[src/rtl/ica_pkg.sv]
// ica_pkg: shared definitions for the FastICA iteration controller.
//   state_t   - controller state encoding (4-bit)
//   width_of  - index width for a count of n items (never below 1 bit)
//   IDX_W     - component index width at the default component count
//   IT_W      - iteration counter width at the default iteration limit
package ica_pkg;

    typedef enum logic [3:0] {
        S_IDLE  = 4'd0,
        S_INIT  = 4'd1,
        S_ACCUM = 4'd2,
        S_DIV   = 4'd3,
        S_ORTH  = 4'd4,
        S_NORM  = 4'd5,
        S_CHECK = 4'd6,
        S_WRITE = 4'd7,
        S_DONE  = 4'd8
    } state_t;

    // A single item still needs one bit to carry an index of 0.
    function automatic int width_of(input int n);
        return (n > 1) ? $clog2(n) : 1;
    endfunction

    localparam int DEF_N_COMP   = 2;
    localparam int DEF_MAX_ITER = 32;
    localparam int IDX_W        = width_of(DEF_N_COMP);
    localparam int IT_W         = width_of(DEF_MAX_ITER);

endpackage

[src/rtl/ica_step_counter.sv]
// ica_step_counter: loadable up-counter with a terminal-count compare.
//   clk, rst_n - clock, asynchronous active-low reset
//   load       - synchronous load of load_val (wins over inc)
//   load_val   - value taken on load
//   inc        - count up by one; ignored once cnt has reached term
//   term       - terminal value
//   cnt        - current count (registered)
//   at_term    - cnt == term
module ica_step_counter #(
    parameter int W = 8
) (
    input  logic         clk,
    input  logic         rst_n,
    input  logic         load,
    input  logic [W-1:0] load_val,
    input  logic         inc,
    input  logic [W-1:0] term,
    output logic [W-1:0] cnt,
    output logic         at_term
);

    assign at_term = (cnt == term);

    // Increment is gated at the terminal value so the count never wraps.
    always_ff @(posedge clk or negedge rst_n) begin
        if (!rst_n) begin
            cnt <= '0;
        end else if (load) begin
            cnt <= load_val;
        end else if (inc && !at_term) begin
            cnt <= cnt + 1'b1;
        end
    end

endmodule

[src/rtl/ica_iteration_controller.sv]
// ica_iteration_controller: sequences the FastICA fixed-point iteration.
// Per component: accumulate over the whitened samples in mem3, scale,
// deflate against earlier components, normalise, check convergence, and
// loop until converged or MAX_ITER is reached; then write W.
//   CLK_ICA     - block clock
//   GO_ica      - asynchronous active-low reset / enable
//   Whiten_done - whitened data valid (looked at only in IDLE)
//   norm_done   - normaliser completion pulse
//   conv_ok     - convergence flag, sampled in CHECK
//   ICA_busy    - INIT..WRITE       ICA_done - in DONE
//   En_mem3/z_addr - mem3 read      En_upd   - update accumulator enable
//   GO_div      - scale pulse       GO_orth/orth_idx - deflation step
//   GO_norm     - normaliser start  En_wmem  - W memory write
//   comp_idx, iter_cnt - progress   nonconv  - per-component limit flag
module ica_iteration_controller
    import ica_pkg::*;
#(
    parameter int N_SAMPLES = 128,
    parameter int N_COMP    = 2,
    parameter int MAX_ITER  = 32,
    parameter int CNT_W     = 8
) (
    input  logic                          CLK_ICA,
    input  logic                          GO_ica,
    input  logic                          Whiten_done,
    input  logic                          norm_done,
    input  logic                          conv_ok,
    output logic                          ICA_busy,
    output logic                          ICA_done,
    output logic                          En_mem3,
    output logic [CNT_W-1:0]              z_addr,
    output logic                          En_upd,
    output logic                          GO_div,
    output logic                          GO_orth,
    output logic [width_of(N_COMP)-1:0]   orth_idx,
    output logic                          GO_norm,
    output logic                          En_wmem,
    output logic [width_of(N_COMP)-1:0]   comp_idx,
    output logic [width_of(MAX_ITER)-1:0] iter_cnt,
    output logic [N_COMP-1:0]             nonconv
);

    localparam int CW = width_of(N_COMP);
    localparam int IW = width_of(MAX_ITER);

    localparam logic [CNT_W-1:0] LAST_SAMPLE = CNT_W'(N_SAMPLES - 1);
    localparam logic [CW-1:0]    LAST_COMP   = CW'(N_COMP - 1);
    localparam logic [IW-1:0]    LAST_ITER   = IW'(MAX_ITER - 1);

    state_t           state;
    logic [CNT_W-1:0] step_cnt;
    logic [CNT_W-1:0] step_term;
    logic             step_hit;
    logic             step_clr;
    logic             step_inc;
    logic             iter_hit;
    logic             iter_clr;
    logic             iter_inc;

    // The step counter is shared: sample index in ACCUM, deflation index
    // in ORTH. ORTH is only reached with comp_idx >= 1, so comp_idx-1
    // never underflows.
    always_comb begin
        step_term = LAST_SAMPLE;
        if (state == S_ORTH) begin
            step_term = CNT_W'(comp_idx) - 1'b1;
        end
    end

    always_comb begin
        step_clr = 1'b0;
        step_inc = 1'b0;
        iter_clr = 1'b0;
        iter_inc = 1'b0;
        case (state)
            S_IDLE:  iter_clr = Whiten_done;
            S_INIT: begin
                step_clr = 1'b1;
                iter_clr = 1'b1;
            end
            S_ACCUM, S_ORTH: begin
                step_clr = step_hit;
                step_inc = !step_hit;
            end
            S_CHECK: iter_inc = !conv_ok && !iter_hit;
            // Clearing on the way into INIT makes iter_cnt read 0 in INIT.
            S_WRITE: iter_clr = (comp_idx != LAST_COMP);
            default: ;
        endcase
    end

    ica_step_counter #(.W(CNT_W)) u_step (
        .clk      (CLK_ICA),
        .rst_n    (GO_ica),
        .load     (step_clr),
        .load_val ('0),
        .inc      (step_inc),
        .term     (step_term),
        .cnt      (step_cnt),
        .at_term  (step_hit)
    );

    ica_step_counter #(.W(IW)) u_iter (
        .clk      (CLK_ICA),
        .rst_n    (GO_ica),
        .load     (iter_clr),
        .load_val ('0),
        .inc      (iter_inc),
        .term     (LAST_ITER),
        .cnt      (iter_cnt),
        .at_term  (iter_hit)
    );

    // Outputs are computed for the state being entered, so each enable
    // is high exactly during the cycles spent in its state.
    always_ff @(posedge CLK_ICA or negedge GO_ica) begin
        if (!GO_ica) begin
            state    <= S_IDLE;
            ICA_busy <= 1'b0;
            ICA_done <= 1'b0;
            En_mem3  <= 1'b0;
            z_addr   <= '0;
            En_upd   <= 1'b0;
            GO_div   <= 1'b0;
            GO_orth  <= 1'b0;
            orth_idx <= '0;
            GO_norm  <= 1'b0;
            En_wmem  <= 1'b0;
            comp_idx <= '0;
            nonconv  <= '0;
        end else begin
            En_mem3  <= 1'b0;
            z_addr   <= '0;
            En_upd   <= 1'b0;
            GO_div   <= 1'b0;
            GO_orth  <= 1'b0;
            orth_idx <= '0;
            GO_norm  <= 1'b0;
            En_wmem  <= 1'b0;
            case (state)
                S_IDLE: begin
                    if (Whiten_done) begin
                        state    <= S_INIT;
                        ICA_busy <= 1'b1;
                    end
                end
                S_INIT: begin
                    state   <= S_ACCUM;
                    En_mem3 <= 1'b1;
                    En_upd  <= 1'b1;
                end
                S_ACCUM: begin
                    if (step_hit) begin
                        state  <= S_DIV;
                        GO_div <= 1'b1;
                    end else begin
                        En_mem3 <= 1'b1;
                        En_upd  <= 1'b1;
                        z_addr  <= step_cnt + 1'b1;
                    end
                end
                S_DIV: begin
                    if (comp_idx == '0) begin
                        state   <= S_NORM;
                        GO_norm <= 1'b1;
                    end else begin
                        state   <= S_ORTH;
                        GO_orth <= 1'b1;
                    end
                end
                S_ORTH: begin
                    if (step_hit) begin
                        state   <= S_NORM;
                        GO_norm <= 1'b1;
                    end else begin
                        GO_orth  <= 1'b1;
                        orth_idx <= CW'(step_cnt + 1'b1);
                    end
                end
                S_NORM: begin
                    // GO_norm still high marks the first NORM cycle; a
                    // done pulse coinciding with the start is stale.
                    if (!GO_norm && norm_done) begin
                        state <= S_CHECK;
                    end
                end
                S_CHECK: begin
                    if (conv_ok) begin
                        state   <= S_WRITE;
                        En_wmem <= 1'b1;
                    end else if (iter_hit) begin
                        state             <= S_WRITE;
                        En_wmem           <= 1'b1;
                        nonconv[comp_idx] <= 1'b1;
                    end else begin
                        state   <= S_ACCUM;
                        En_mem3 <= 1'b1;
                        En_upd  <= 1'b1;
                    end
                end
                S_WRITE: begin
                    if (comp_idx == LAST_COMP) begin
                        state    <= S_DONE;
                        ICA_done <= 1'b1;
                        ICA_busy <= 1'b0;
                    end else begin
                        state    <= S_INIT;
                        comp_idx <= comp_idx + 1'b1;
                    end
                end
                S_DONE:  ;
                default: state <= S_IDLE;
            endcase
        end
    end

endmodule

[config.mk]
export PLATFORM = asap7
export DESIGN_NAME = ica_iteration_controller
export DESIGN_NICKNAME = d
export VERILOG_FILES = /design/src/rtl/ica_pkg.sv /design/src/rtl/ica_step_counter.sv /design/src/rtl/ica_iteration_controller.sv
export SDC_FILE = /design/constraint.sdc
export NUM_CORES = 1
export LEC_CHECK = 0
export ABC_AREA = 0
export BUFFER_PORTS_ARGS = -buffer_cell BUFx2_ASAP7_75t_R
export CAP_MARGIN = 20
export CORE_MARGIN = 1
export CORE_UTILIZATION = 59
export CORNER = TC
export DETAILED_ROUTE_END_ITERATION = 8
export PLACE_DENSITY = 0.92
export SLEW_MARGIN = 10
export SYNTH_ARGS = -nofsm -noshare
export SYNTH_HDL_FRONTEND = slang
export SYNTH_SLANG_ARGS = --single-unit
export TNS_END_PERCENT = 5
[constraint.sdc]
# times in ps, capacitances in fF
create_clock -name CLK_ICA -period 470 [get_ports CLK_ICA]
set_input_delay 70.5 -clock CLK_ICA [delete_from_list [all_inputs] [get_ports CLK_ICA]]
set_output_delay 70.5 -clock CLK_ICA [all_outputs]
set_load 2 [all_outputs]
After elaboration in Yosys (flattened, before gate mapping)
Index checks and enable logic that the tools add are counted.
{"block": "word_totals", "regBits": 36, "in_bits": 5, "output_inout_bits": 25, "elab_cells": 98}
{"block": "op_classes", "n_addsub": 4, "order_cmp": 2, "n_eq_ne": 15, "n_mux": 41, "bitwise_logic": 4, "n_reduce_logical": 18}
{"cell": "$mux W8", "n": 5}
{"cell": "$pmux W4 S9", "n": 1}
{"cell": "$mux W4", "n": 5}
{"cell": "$mux W1", "n": 19}
{"cell": "$eq A4 B3 Y1 const B", "n": 4}
{"cell": "$mux W5", "n": 2}
{"cell": "$ne A2 B2 Y1 const B", "n": 5}
{"cell": "$add A8 B1 Y8 const B", "n": 1}
{"cell": "$eq A4 B2 Y1 const B", "n": 2}
{"cell": "$eq A8 B8 Y1", "n": 1}
{"cell": "$pmux W1 S2", "n": 4}
{"cell": "$mux W3", "n": 2}
{"cell": "$pmux W1 S3", "n": 2}
{"cell": "$reduce_and A3 Y1", "n": 2}
{"cell": "$reduce_bool A2 Y1", "n": 3}
{"cell": "$add A5 B1 Y5 const B", "n": 1}
{"cell": "$eq A5 B5 Y1 const B", "n": 1}
{"cell": "$logic_and A1 B1 Y1", "n": 5}
{"cell": "$reduce_and A5 Y1", "n": 1}
{"cell": "$eq A4 B1 Y1 const B", "n": 1}
{"cell": "$eq A4 B4 Y1 const B", "n": 1}
{"cell": "$logic_not A1 Y1", "n": 4}
{"cell": "$logic_not A4 Y1", "n": 1}
{"cell": "$not A1 Y1", "n": 3}
{"cell": "other kinds (8)", "n": 8}

Depth between registers and ports, before layout
Gate-level depths: netlist of run 1.
{"block": "depth", "ltp_word": 8, "mapped_depth": 6, "mapped_depth_nobuf": 5}

By module
From an unflattened synthesis of run 1, not the netlist that was laid out.
{"block": "hier_totals", "hier_cells": 250, "area_unflattened_um2": 34.176}
{"module": "ica_iteration_controller", "n_inst": 1, "cells_per_inst": 135, "area_per_inst_um2": 18.356, "seq_area_each_um2": 8.719}
{"module": "ica_step_counter at u_step", "n_inst": 1, "cells_per_inst": 70, "area_per_inst_um2": 9.594, "seq_area_each_um2": 3.033}
{"module": "ica_step_counter at u_iter", "n_inst": 1, "cells_per_inst": 45, "area_per_inst_um2": 6.226, "seq_area_each_um2": 1.895}

Worst setup path before layout of run 1
No wires, ideal clock.
{"block": "synth_path", "kind": "reg2reg", "start": "register u_step.cnt[2]", "end": "register GO_norm", "setup_time_ps": 21.5, "arrival_ps": 252.1, "t_required_ps": 448.5, "setup_slack_ps": 196.3, "stages_incl_launch_ff": 6, "path_buffers": 0, "period_less_slack_ps": 273.7, "cell_sequence": "DFFASRHQNx1 -> OR5x1 -> OR3x1 -> AO21x2 -> NAND2x1 -> AO32x1"}
{"block": "synth_via", "elab_chain_len": 3}
{"element": "start: declaration", "line": "ica_step_counter.sv:18", "source": "output logic [W-1:0] cnt,"}
{"element": "start signal: assignment", "line": "ica_step_counter.sv:29", "source": "cnt <= load_val;"}
{"element": "start signal: assignment", "line": "ica_step_counter.sv:31", "source": "cnt <= cnt + 1'b1;"}
{"element": "$eq A8 B8 Y1", "line": "ica_step_counter.sv:22", "source": "assign at_term = (cnt == term);"}
{"element": "$mux W1", "line": "ica_iteration_controller.sv:172", "source": "if (step_hit) begin"}
{"element": "$pmux W1 S2", "line": "ica_iteration_controller.sv:140", "source": "case (state)"}
{"element": "end signal: assignment", "line": "ica_iteration_controller.sv:138", "source": "GO_norm <= 1'b0;"}
{"element": "end signal: assignment", "line": "ica_iteration_controller.sv:165", "source": "GO_norm <= 1'b1;"}
{"element": "end signal: assignment", "line": "ica_iteration_controller.sv:174", "source": "GO_norm <= 1'b1;"}
{"element": "end: declaration", "line": "ica_iteration_controller.sv:36", "source": "output logic GO_norm,"}
Every way passes these cells.
A chain may end at the register's enable or synchronous reset.

Worst setup path in the final report of run 1
{"block": "layout_path", "start": "register state[1]", "end": "register u_step.cnt[5]"}
{"block": "layout_via", "elab_chain_len": 7, "word_cells_on_any_way": 12, "classes_between": "eq/ne (4); mux (4); reduce/logical (4)"}
{"element": "start: declaration", "line": "ica_iteration_controller.sv:50", "source": "state_t state;"}
{"element": "start signal: assignment", "line": "ica_iteration_controller.sv:118", "source": "state <= S_IDLE;"}
{"element": "start signal: assignment", "line": "ica_iteration_controller.sv:143", "source": "state <= S_INIT;"}
{"element": "start signal: assignment", "line": "ica_iteration_controller.sv:148", "source": "state <= S_ACCUM;"}
{"element": "$eq A4 B3 Y1", "line": "ica_iteration_controller.sv:65, ica_iteration_controller.sv:75"}
{"element": "$mux W8", "line": "ica_iteration_controller.sv:65", "source": "if (state == S_ORTH) begin"}
{"element": "$eq A8 B8 Y1", "line": "ica_step_counter.sv:22"}
{"element": "$logic_not A1 Y1", "line": "ica_step_counter.sv:30, ica_iteration_controller.sv:83"}
{"element": "$mux W1", "line": "ica_iteration_controller.sv:75", "source": "case (state)"}
{"element": "$logic_and A1 B1 Y1", "line": "ica_step_counter.sv:30", "source": "end else if (inc && !at_term) begin"}
{"element": "$reduce_bool A2 Y1 (no source line)"}
Several ways; a longest one is shown, not always the timed one.

==> key figures, run 1 <==
Setup path
  • Critical Path Source Type: flop
  • Crit path capture type: flop
  • Arr. time, crit path: 373 ps
  • R2r endpoint: u_step.cnt[5]
  • Worst EP required: 505 ps
  • R2r setup slk: 132 ps
  • CP Class: flop to flop
  • Worst-path fanout max: 13
  • Worst r2r path cells: 5
  • Worst setup startpoint: state[1]
  • Reg2Reg Launch Point: state[1]

Layout
  • Fin cells: 315
  • Layout Area Growth over Synthesis: 16.8%
  • Share of layout cells above drive strength 1: 24.9%
  • Antenna Cells: 0
  • Filler Cell Count: around 220
  • Final Util: ~72%
  • Fin nets: 270

Route
  • DRT iter0 DRCs: 75
  • Initial DRT Pass Iterations: 3
  • Vias: 1971
  • WL per Instance: approximately 1.4 um
  • Via density: 6.26
  • Residual DRC: 0
  • Post-DRT Antenna Nets: 0
  • Total wire length: 455 um

Timing
  • Worst slew margin: roughly 51%
  • Final Cycle Share: 72.0%
  • Setup-failing EPs final: 0
  • Clock Skews: 5.00 ps
  • Worst-margin pin slew: 156 ps
  • RSZ-0062 raised after global routing: false
  • Max-slew violation count: 0
  • Setup TNS: 0 ps
  • Final-report hold violation count: 0
  • F_max: 2950 MHz
  • Fin crit period: 338 ps

Die
  • Initial core utilization: approximately three fifths
  • Chip height: 8.96 um
  • Total core area: 46.7 um^2
  • Die ar.: 80.4 um^2
  • I/O pin total: 30
  • Num rows: 25
  • Die width: between 8 and 9 um

Synthesis
  • Post-synthesis sequential area ratio: 47.7%
  • Area leader, netlist: DFFASRHQNx1
  • Most common cell in the synthesized netlist: INVx1
  • Top cells by count, synth: 38 x INVx1, 36 x DFFASRHQNx1, 16 x AND3x1, 16 x NAND2x1, 10 x AND4x1
  • Cell Area, Synth: 28.6 um^2
  • #FFs+latches synth: 36
  • Synth warnings: 1
  • Async SR Flop Fraction: 100%
  • Mean Syn Cell Area: 0.140 um^2
  • Top cell type's share of synthesized area: 47.7%
  • Synth Flop Type: DFFASRHQNx1
  • Top post-synthesis cells by area: DFFASRHQNx1 48%, INVx1 5.8%, AND3x1 4.9%
  • Netlist cell types: 33
  • Mapped Cells: 205

Clock network
  • Setup Buffers After CTS: 0
  • CTS Hold Bufs: 0
  • Cell at the root of the clock tree: BUFx2
  • Clk Latency, worst-skew pair: 51 ps
  • Maximum clock insertion buffer count: 2
  • H-tree depth: 2
  • CTS tree: built
  • Post_cts resized: 0
  • CTS Buf Count: 5
  • CTS Sinks: 36
  • Clk slew on worst S/H paths: 31 ps

Placement
  • Post-DP HPWL: 350 um
  • Placer Congestion: 0.512
  • Dpl cells: 308
  • Input/output buffers: 29

Job
  • Maxcap violations: 0

GRT
  • Total congestion overflow: 0
  • Largest net degree at the start of global routing: 37
  • Global-route wire length before repair: 787 um
  • GR Util All Layers: approximately 7.7%
  • Number of global-route vias before repair: 1795

Power
  • Leak: 27.8 nW
  • Cell Pwr Density: 3420 mW/mm^2
  • Max VDD drop: between 1000 and 1500 uV

Run status
  • Outcome: completed

Worst hold path
  • HP Class: input pin to async pin
==> where the power goes <==
group,switching (mW),internal [mW]
clock,0.0267,0.0218
sequential,0.000190,0.0599
combinational,0.00470,0.000897
total,0.0316,0.0826
==> sequential cells by signal, indices dropped and copies added, names as in the netlist <==
register    cells
GO_norm         1
En_wmem         1
comp_idx        1
ICA_busy        1
GO_div          1
z_addr          8
En_upd          1
u_iter.cnt      5
nonconv         2
GO_orth         1
u_step.cnt      8
orth_idx        1
state           4
ICA_done        1
==> layout by cell type (no fill, tap or decap), types with 2 or more instances in the layout <==
cell / synthesis / layout
OA211x2: 3 / 3
AND4x1: 10 / 10
OR2x2: 4 / 4
NAND2x1: 16 / 16
OA21x2: 4 / 4
AND5x1: 2 / 2
TIEHIx1: 1 / 36
XNOR2x2: 3 / 3
OR4x1: 5 / 5
DFFASRHQNx1: 36 / 36
BUFx2: 9 / 35
OR3x1: 7 / 7
AND3x1: 16 / 16
AO32x1: 4 / 4
OR5x1: 2 / 2
INVx1: 38 / 38
AOI21x1: 3 / 3
XOR2x2: 2 / 2
OAI21x1: 9 / 9
AO21x1: 9 / 9
AND2x2: 9 / 9
==> per-stage QoR <==
step	worst slack [ps]	instance area, um^2	hold WS (ps)	power, mW
5_1_grt	118	33.4	45.5	0.118
4_1_cts	132	33.4	43.0	0.115
3_5_place_dp	139	32.8	55.6	0.0677
2_1_floorplan	196	30.2	49.3	0.0651
3_3_place_gp	146	32.8	55.1	0.0676
6_report	132	33.4	42.9	0.114
==> cell type report <==
class                      instances  area (um^2)  share of cell area [%]
sequential                        36         13.6                    40.8
multi-input combinational        118         12.2                    36.6
timing repair buffer              30         2.20                    6.59
inverter                          38         1.66                    4.97
tie                               36         1.57                    4.71
tap                               50         1.46                    4.36
clock buffer                       7        0.642                    1.92
==> worst max path at each step <==
stage / cells after the start / endpoint / slack, ps
2_1_floorplan: 5 / GO_norm / 196
3_3_place_gp: 5 / u_step.cnt[5] / 146
3_5_place_dp: 5 / u_step.cnt[5] / 139
4_1_cts: 5 / u_step.cnt[5] / 132
5_1_grt: 5 / u_step.cnt[5] / 118
6_report: 5 / u_step.cnt[5] / 132
==> cells by family (layout without fill, tap and decap cells) <==
| family | Yosys count | after routing | synth area share, % |
|---|---|---|---|
| and+or+nand+nor | 76 | 76 | 25.2 |
| buffers and inverters | 50 | 75 | 9.42 |
| AOI/OAI and AO/OA | 37 | 37 | 14.8 |
| DFF | 36 | 36 | 47.7 |
| xor gates and xnor gates | 5 | 5 | 2.80 |
| other | 1 | 36 | 0.153 |
==> worst max-delay path: stages (launching register included) <==
cell         delay [ps]
DFFASRHQNx1          96
INVx1                44
OR4x1                79
NAND2x1              37
AND5x1               45
AO21x1               20
==> layer usage <==
layer	up-vias	routed length [um]	global-route usage [%]
M1	767	-	-
M2	1042	149	17.0
M3	143	228	15.3
M4	19	61	2.73
M5	0	15	2.58
M6	0	0	0
M7	-	0	0
No activity file was read; power rests on OpenSTA's default activity.
==> run 2: changes to the inputs <==
--- a/config.mk
+++ b/config.mk
@@ -9,10 +9,10 @@
 export BUFFER_PORTS_ARGS = -buffer_cell BUFx2_ASAP7_75t_R
 export CAP_MARGIN = 20
 export CORE_MARGIN = 1
-export CORE_UTILIZATION = 59
+export CORE_UTILIZATION = 52
 export CORNER = TC
 export DETAILED_ROUTE_END_ITERATION = 8
-export PLACE_DENSITY = 0.92
+export PLACE_DENSITY = 0.86
 export SLEW_MARGIN = 10
 export SYNTH_ARGS = -nofsm -noshare
 export SYNTH_HDL_FRONTEND = slang
==> constraint.sdc (replaced) <==
# times in ps, capacitances in fF
create_clock -name CLK_ICA -period 285 [get_ports CLK_ICA]
set_input_delay 42.75 -clock CLK_ICA [delete_from_list [all_inputs] [get_ports CLK_ICA]]
set_output_delay 42.75 -clock CLK_ICA [all_outputs]
set_load 2 [all_outputs]
==> run 2 against run 1 <==
  * Maximum frequency increased by 22%
  * Via count increased by 7.0%
  * Setup slack worse by 120 ps
  * First-iteration DRC count down 41%
  * Global-route usage down 0.39 points
  * Utilization fell by 5.2 points
  * Non-clock buffer count is 22 higher
  * Highest routed layer unchanged
  * Combinational power increased by 64%
  * Routed wire length grew 9.0%
  * Worst hold slack got worse by 32 ps
  * Final area increased by 6.4%
  * Critical path depth did not move
==> key figures, run 2 (synthesis gave the netlist of run 1 again) <==
Timing
  • Setup-failing EPs final: 0 (unchanged)
  • Fin crit period: 278 ps (-60.4 ps)
  • Setup TNS: 0 ps (unchanged)
  • Max-slew violation count: 0 (unchanged)
  • Final Cycle Share: 97.5% (+26 points)
  • Final-report hold violation count: 0 (unchanged)
  • Post-route setup slack: 7.01 ps (-125 ps)
  • F_max: 3600 MHz (+22%)
  • RSZ-0062 raised after global routing: false
  • Clock Skews: 4.99 ps (-0.00335 ps)
  • Worst-margin pin slew: 153 ps (-2.63 ps)
  • Worst slew margin: 52.2% (+0.82 points)

Setup path
  • Arr. time, crit path: 312 ps (-61 ps)
  • Worst-path fanout max: 8 (-5)
  • CP Class: flop to flop
  • Worst EP required: 319 ps (-186 ps)
  • Crit path capture type: flop
  • Critical Path Source Type: flop

Layout
  • Most common cell after layout, fill and taps aside: INVx1
  • Fin nets: 292 (+8.1%)
  • Design area: 35.5 um^2 (+6.4%)
  • Antenna Cells: 0 (unchanged)
  • Fin cells: 342 (+8.6%)
  • Final Util: 66.4% (-5.2 points)
  • Share of layout cells above drive strength 1: 30.9% (+6.0 points)
  • Most frequent cells in the layout: 38 x INVx1, 36 x DFFASRHQNx1, 36 x TIEHIx1
  • Top Registers: u_step.cnt (8), z_addr (8), u_iter.cnt (5)
  • Layout Area Growth over Synthesis: 24.2%

Route
  • Initial DRT Pass Iterations: 2 (-1)
  • Post-DRT Antenna Nets: 0 (unchanged)
  • DRT iter0 DRCs: 44 (-41%)
  • WL per Instance: 1.45 um (+0.40%)
  • Total wire length: 496 um (+9.0%)
  • Vias: 2109 (+7.0%)
  • Via density: 6.17 (-1.4%)
  • Residual DRC: 0 (unchanged)

Worst hold path
  • HP Class: input pin to async pin

Placement
  • Dpl cells: 334 (+8.4%)
  • Input/output buffers: 29 (unchanged)
  • Post-placement cell area: 34.8 um^2 (+6.2%)
  • Post-DP HPWL: 391 um (+12%)
  • Placer Congestion: 0.526 (+2.8%)
  • Pre-CTS WS: 10.9 ps (-128 ps)

Die
  • Num rows: 27 (+8.0%)
  • Initial core utilization: 53.5% (-7.9 points)
  • Die width: 9.42 um (+5.1%)
  • I/O pin total: 30 (unchanged)
  • Chip height: 9.42 um (+5.1%)
  • Die ar.: 88.7 um^2 (+10%)
  • Total core area: 53.5 um^2 (+15%)

Run status
  • Outcome: completed

Clock network
  • CTS Hold Bufs: 0 (unchanged)
  • Maximum clock insertion buffer count: 2 (unchanged)
  • CTS Buf Count: 5 (unchanged)
  • Cell at the root of the clock tree: BUFx2
  • Clk Latency, worst-skew pair: 54 ps (+2 ps)
  • Clk slew on worst S/H paths: 36 ps (+5 ps)
  • Post_cts resized: 0 (unchanged)
  • CTS Sinks: 36 (unchanged)
  • H-tree depth: 2 (unchanged)
  • Setup Buffers After CTS: 0 (unchanged)
  • CTS tree: built

GRT
  • Largest net degree at the start of global routing: 37 (unchanged)
  • Number of global-route vias before repair: 1901 (+5.9%)
  • Global-route wire length before repair: 828 um (+5.2%)
  • GR Util All Layers: 7.29% (-0.39 points)
  • Total congestion overflow: 0 (unchanged)

Power
  • Max VDD drop: 1580 uV (+36%)
  • Leak: 32.4 nW (+17%)
  • Cell Pwr Density: 5530 mW/mm^2 (+62%)

Job
  • Maxcap violations: 0 (unchanged)
## run 2: cell count changes in the layout (fill, tap and decap cells not counted), sizes merged
cell and change:
BUF +21, INV +2
## run 2: worst paths after layout
kind / depth (start not counted) / end / slack, ps / startpoint
max: 5 / u_iter.cnt[3] / 7 / state[2]
min reg2reg: 1 / nonconv[1] / 53 / nonconv[1]
max reg2reg: 5 / u_iter.cnt[3] / 7 / state[2]
min: 1 / u_step.cnt[4] / 11 / GO_ica
min in group CLK_ICA: 3 / ICA_busy / 24 / Whiten_done
max in group asynchronous: 1 / GO_div / 240 / GO_ica
## run 2: routing by layer
metal / global-route usage (%) / up-vias / routed length, um
M1: - / 812 / -
M6: 0 / 0 / 0
M2: 14.9 / 1142 / 163
M5: 2.73 / 0 / 16
M4: 1.86 / 19 / 56
M7: 0 / - / 0
M3: 15.8 / 136 / 259
## run 2: power breakdown
part	switching, mW	leakage [nW]	internal, mW
clock	0.0527	0.827	0.0357
sequential	0.000308	6.01	0.0986
combinational	0.00770	25.6	0.00148
total	0.0607	32.4	0.136
## run 2: final cells by class
cell class	count	area (um^2)
well taps	54	1.57
fillers	265	18.0
repair buffers	52	4.13
tie cells	36	1.57
clock inverters	2	0.160
clock buffers	6	0.569
multi-input cells	118	12.2
inverters	38	1.66
flip-flops and latches	36	13.6
## run 2: critical path, stage by stage, from the launching register on
cell	delay, ps
DFFASRHQNx1	81
BUFx3	36
OR4x1	43
OR3x1	42
OR3x1	38
AOI221x1	18
## run 2: metrics by stage
step,hold WS (ps),power (mW)
3_3_place_gp,55.6,0.112
6_report,10.8,0.197
4_1_cts,12.7,0.197
2_1_floorplan,21.6,0.107
3_5_place_dp,55.8,0.112
5_1_grt,14.3,0.201
==> run 3: changes to the inputs <==
--- a/config.mk
+++ b/config.mk
@@ -5,7 +5,7 @@
 export SDC_FILE = /design/constraint.sdc
 export NUM_CORES = 1
 export LEC_CHECK = 0
-export ABC_AREA = 0
+export ABC_AREA = 1
 export BUFFER_PORTS_ARGS = -buffer_cell BUFx2_ASAP7_75t_R
 export CAP_MARGIN = 20
 export CORE_MARGIN = 1
==> run 3 against run 2 <==
  * Area after synthesis up 2.5%
  * Flip-flop and latch count unchanged
  * Die area up 2.0%
  * Clock power down 2%
  * Maximum frequency up 0.61%
  * Via count down 6.7%
  * Routed wire length down 5.2%
  * Synthesized cell count up 6.3%
  * Largest power group is now combinational logic
  * Critical path type unchanged
  * Largest cell class unchanged
==> key figures, run 3 <==
Layout
  • Antenna Cells: 0 (unchanged)
  • Most frequent cells in the layout: 45 x INVx1, 36 x DFFASRHQNx1, 36 x TIEHIx1
  • Layout Area Growth over Synthesis: 22.5%
  • Filler Cell Count: 286 (+7.9%)
  • Most common cell after layout, fill and taps aside: INVx1
  • Share of layout cells above drive strength 1: 25.3% (-5.6 points)
  • Fin nets: 301 (+3.1%)
  • Top Registers: u_step.cnt (8), z_addr (8), u_iter.cnt (5)
  • Fin cells: 350 (+2.3%)
  • Design area: 35.9 um^2 (+1.1%)

Clock network
  • H-tree depth: 2 (unchanged)
  • Setup Buffers After CTS: 1 (+1)
  • CTS tree: built
  • Post_cts resized: 0 (unchanged)
  • CTS Hold Bufs: 0 (unchanged)
  • Clk slew on worst S/H paths: 31 ps (-5 ps)
  • Maximum clock insertion buffer count: 2 (unchanged)
  • CTS Sinks: 36 (unchanged)
  • Cell at the root of the clock tree: BUFx2
  • CTS Buf Count: 5 (unchanged)
  • Clk Latency, worst-skew pair: 51 ps (-2 ps)

Timing
  • Setup-failing EPs final: 0 (unchanged)
  • Max-slew violation count: 0 (unchanged)
  • Final Cycle Share: 96.9% (-0.59 points)
  • F_max: 3620 MHz (+0.61%)
  • Final-report hold violation count: 0 (unchanged)
  • Fin crit period: 276 ps (-1.69 ps)
  • Worst-margin pin slew: 170 ps (+16.4 ps)
  • Worst slew margin: 47.0% (-5.1 points)
  • Clock Skews: 4.70 ps (-0.292 ps)
  • RSZ-0062 raised after global routing: false

Route
  • Vias: 1967 (-6.7%)
  • DRT iter0 DRCs: 27 (-39%)
  • Via density: 5.62 (-8.9%)
  • WL per Instance: 1.34 um (-7.4%)
  • Residual DRC: 0 (unchanged)
  • Total wire length: 470 um (-5.2%)
  • Post-DRT Antenna Nets: 0 (unchanged)
  • Initial DRT Pass Iterations: 4 (+2)

Placement
  • Placer Congestion: 0.518 (-1.6%)
  • Dpl cells: 341 (+2.1%)
  • Post-placement cell area: 35.0 um^2 (+0.50%)
  • Post-DP HPWL: 380 um (-2.6%)
  • Input/output buffers: 29 (unchanged)

Synthesis
  • #FFs+latches synth: 36 (unchanged)
  • Mean Syn Cell Area: 0.135 um^2 (-3.6%)
  • Top cells by count, synth: 45 x INVx1, 36 x DFFASRHQNx1, 30 x NAND2x1
  • Top cell type's share of synthesized area: 46.5% (-1.2 points)
  • Async SR Flop Fraction: 100% (unchanged)
  • Synth warnings: 1 (unchanged)
  • Top post-synthesis cells by area: DFFASRHQNx1 47%, NAND2x1 8.9%, INVx1 6.7%
  • Most common cell in the synthesized netlist: INVx1
  • Netlist cell types: 26 (-21%)
  • Mapped Cells: 218 (+6.3%)
  • Synth Flop Type: DFFASRHQNx1
  • Area leader, netlist: DFFASRHQNx1
  • Post-synthesis sequential area ratio: 46.5% (-1.2 points)
  • Cell Area, Synth: 29.3 um^2 (+2.5%)

Power
  • Leak: 25.7 nW (-21%)
  • Max VDD drop: 4740 uV (+200%)
  • Sequential Power Share: 28.2% (-22 points)
  • Logic pwr share: 58.8% (+54 points)
  • Power, Total: 667 uW (+240%)
  • Cell Pwr Density: 18600 mW/mm^2 (+240%)
  • P_int: 359 uW (+160%)
  • Net Sw Frac: 46.2% (+15 points)
  • Net Sw Power: 308 uW (+410%)
  • Share of power burned in the clock network: 13.0% (-32 points)

Setup path
  • Worst Path Buf+Inv: 2 (+1)
  • Worst path cell trace: INVx3, NAND2x2, NOR2x2, NOR2x1, AND2x4, INVx2, OR2x2, AOI21x1
  • CP Class: flop to flop
  • Worst EP required: 317 ps (about the same)
  • Arr. time, crit path: 309 ps (-3 ps)
  • Delay-heaviest family, CP: simple AND/OR/NAND/NOR gates
  • Critical Path Source Type: flop
  • Worst-path fanout max: 7 (-1)
  • Crit path capture type: flop
  • Critical path's slowest cell: DFFASRHQNx1
  • Crit path largest cell delay: 82 ps (about the same)

Worst hold path
  • HP Class: input pin to async pin

Run status
  • Outcome: completed

Die
  • I/O pin total: 30 (unchanged)
  • Total core area: 54.3 um^2 (+1.5%)
  • Die ar.: 90.4 um^2 (+2.0%)
  • Num rows: 27 (unchanged)
  • Chip height: 9.51 um (+0.98%)
  • Die width: 9.51 um (+0.98%)
  • Initial core utilization: 54.0% (+0.54 points)

GRT
  • Number of global-route vias before repair: 1876 (-1.3%)
  • Global-route wire length before repair: 830 um (+0.24%)
  • Total congestion overflow: 0 (unchanged)
  • Largest net degree at the start of global routing: 37 (unchanged)
  • GR Util All Layers: 7.13% (-0.16 points)

Job
  • Maxcap violations: 0 (unchanged)
## run 3: power groups by stage
| stage | logic [mW] | registers, mW | clock network (mW) |
|---|---|---|---|
| 2_1_floorplan | 0.313 | 0.195 | 0 |
| 3_3_place_gp | 0.383 | 0.194 | 0 |
| 3_5_place_dp | 0.386 | 0.196 | 0 |
| 4_1_cts | 0.393 | 0.189 | 0.0888 |
| 5_1_grt | 0.413 | 0.190 | 0.0929 |
| 6_report | 0.392 | 0.188 | 0.0870 |
## run 3: worst paths after layout
check,cells past startpoint,slack (ps),endpoint,from
worst min-delay path,1,7,u_iter.cnt[3],GO_ica
worst min register to register,1,54,ICA_done,ICA_done
worst max-delay path,8,9,u_step.cnt[1],state[2]
max in group asynchronous,1,230,En_wmem,GO_ica
worst max register to register,8,9,u_step.cnt[1],state[2]
min in group CLK_ICA,2,16,En_wmem,conv_ok
## run 3: cell families after synthesis
logic type | count (synthesis) | synth area share, %
flip-flops | 36 | 46.5
AO/OA/AOI/OAI | 35 | 13.1
XOR/XNOR | 5 | 2.73
buffers and inverters | 55 | 9.24
other | 1 | 0.149
AND/OR/NAND/NOR | 86 | 28.2
## run 3: final cells by class
class	count	area [um^2]	share of cell area, %
sequential	36	13.6	38.0
multi-input combinational	126	12.9	36.0
timing repair buffer	41	3.22	8.97
inverter	50	2.27	6.33
tap	54	1.57	4.38
tie	36	1.57	4.38
clock buffer	7	0.714	1.99
## run 3: metrics by stage
| stage | hold slack, ps | setup TNS [ps] | setup WS, ps | utilization (%) |
|---|---|---|---|---|
| after floorplan | 21.6 | -110 | -15.9 | - |
| after global routing | 12.0 | 0 | 0.747 | 66.2 |
| after global placement | 55.9 | 0 | 3.50 | 64.4 |
| after CTS | 14.4 | 0 | 9.69 | 66.0 |
| final | 6.63 | 0 | 8.70 | 66.2 |
| after detailed placement | 55.9 | -4.51 | -4.30 | 64.4 |
## run 3: per-layer routing
| metal | wire (um) | track usage (%) | vias to the layer above |
|---|---|---|---|
| M1 | - | - | 774 |
| M2 | 173 | 16.0 | 1058 |
| M3 | 224 | 13.8 | 113 |
| M4 | 53 | 2.39 | 22 |
| M5 | 18 | 2.93 | 0 |
| M6 | 0 | 0 | 0 |
| M7 | 0 | 0 | - |
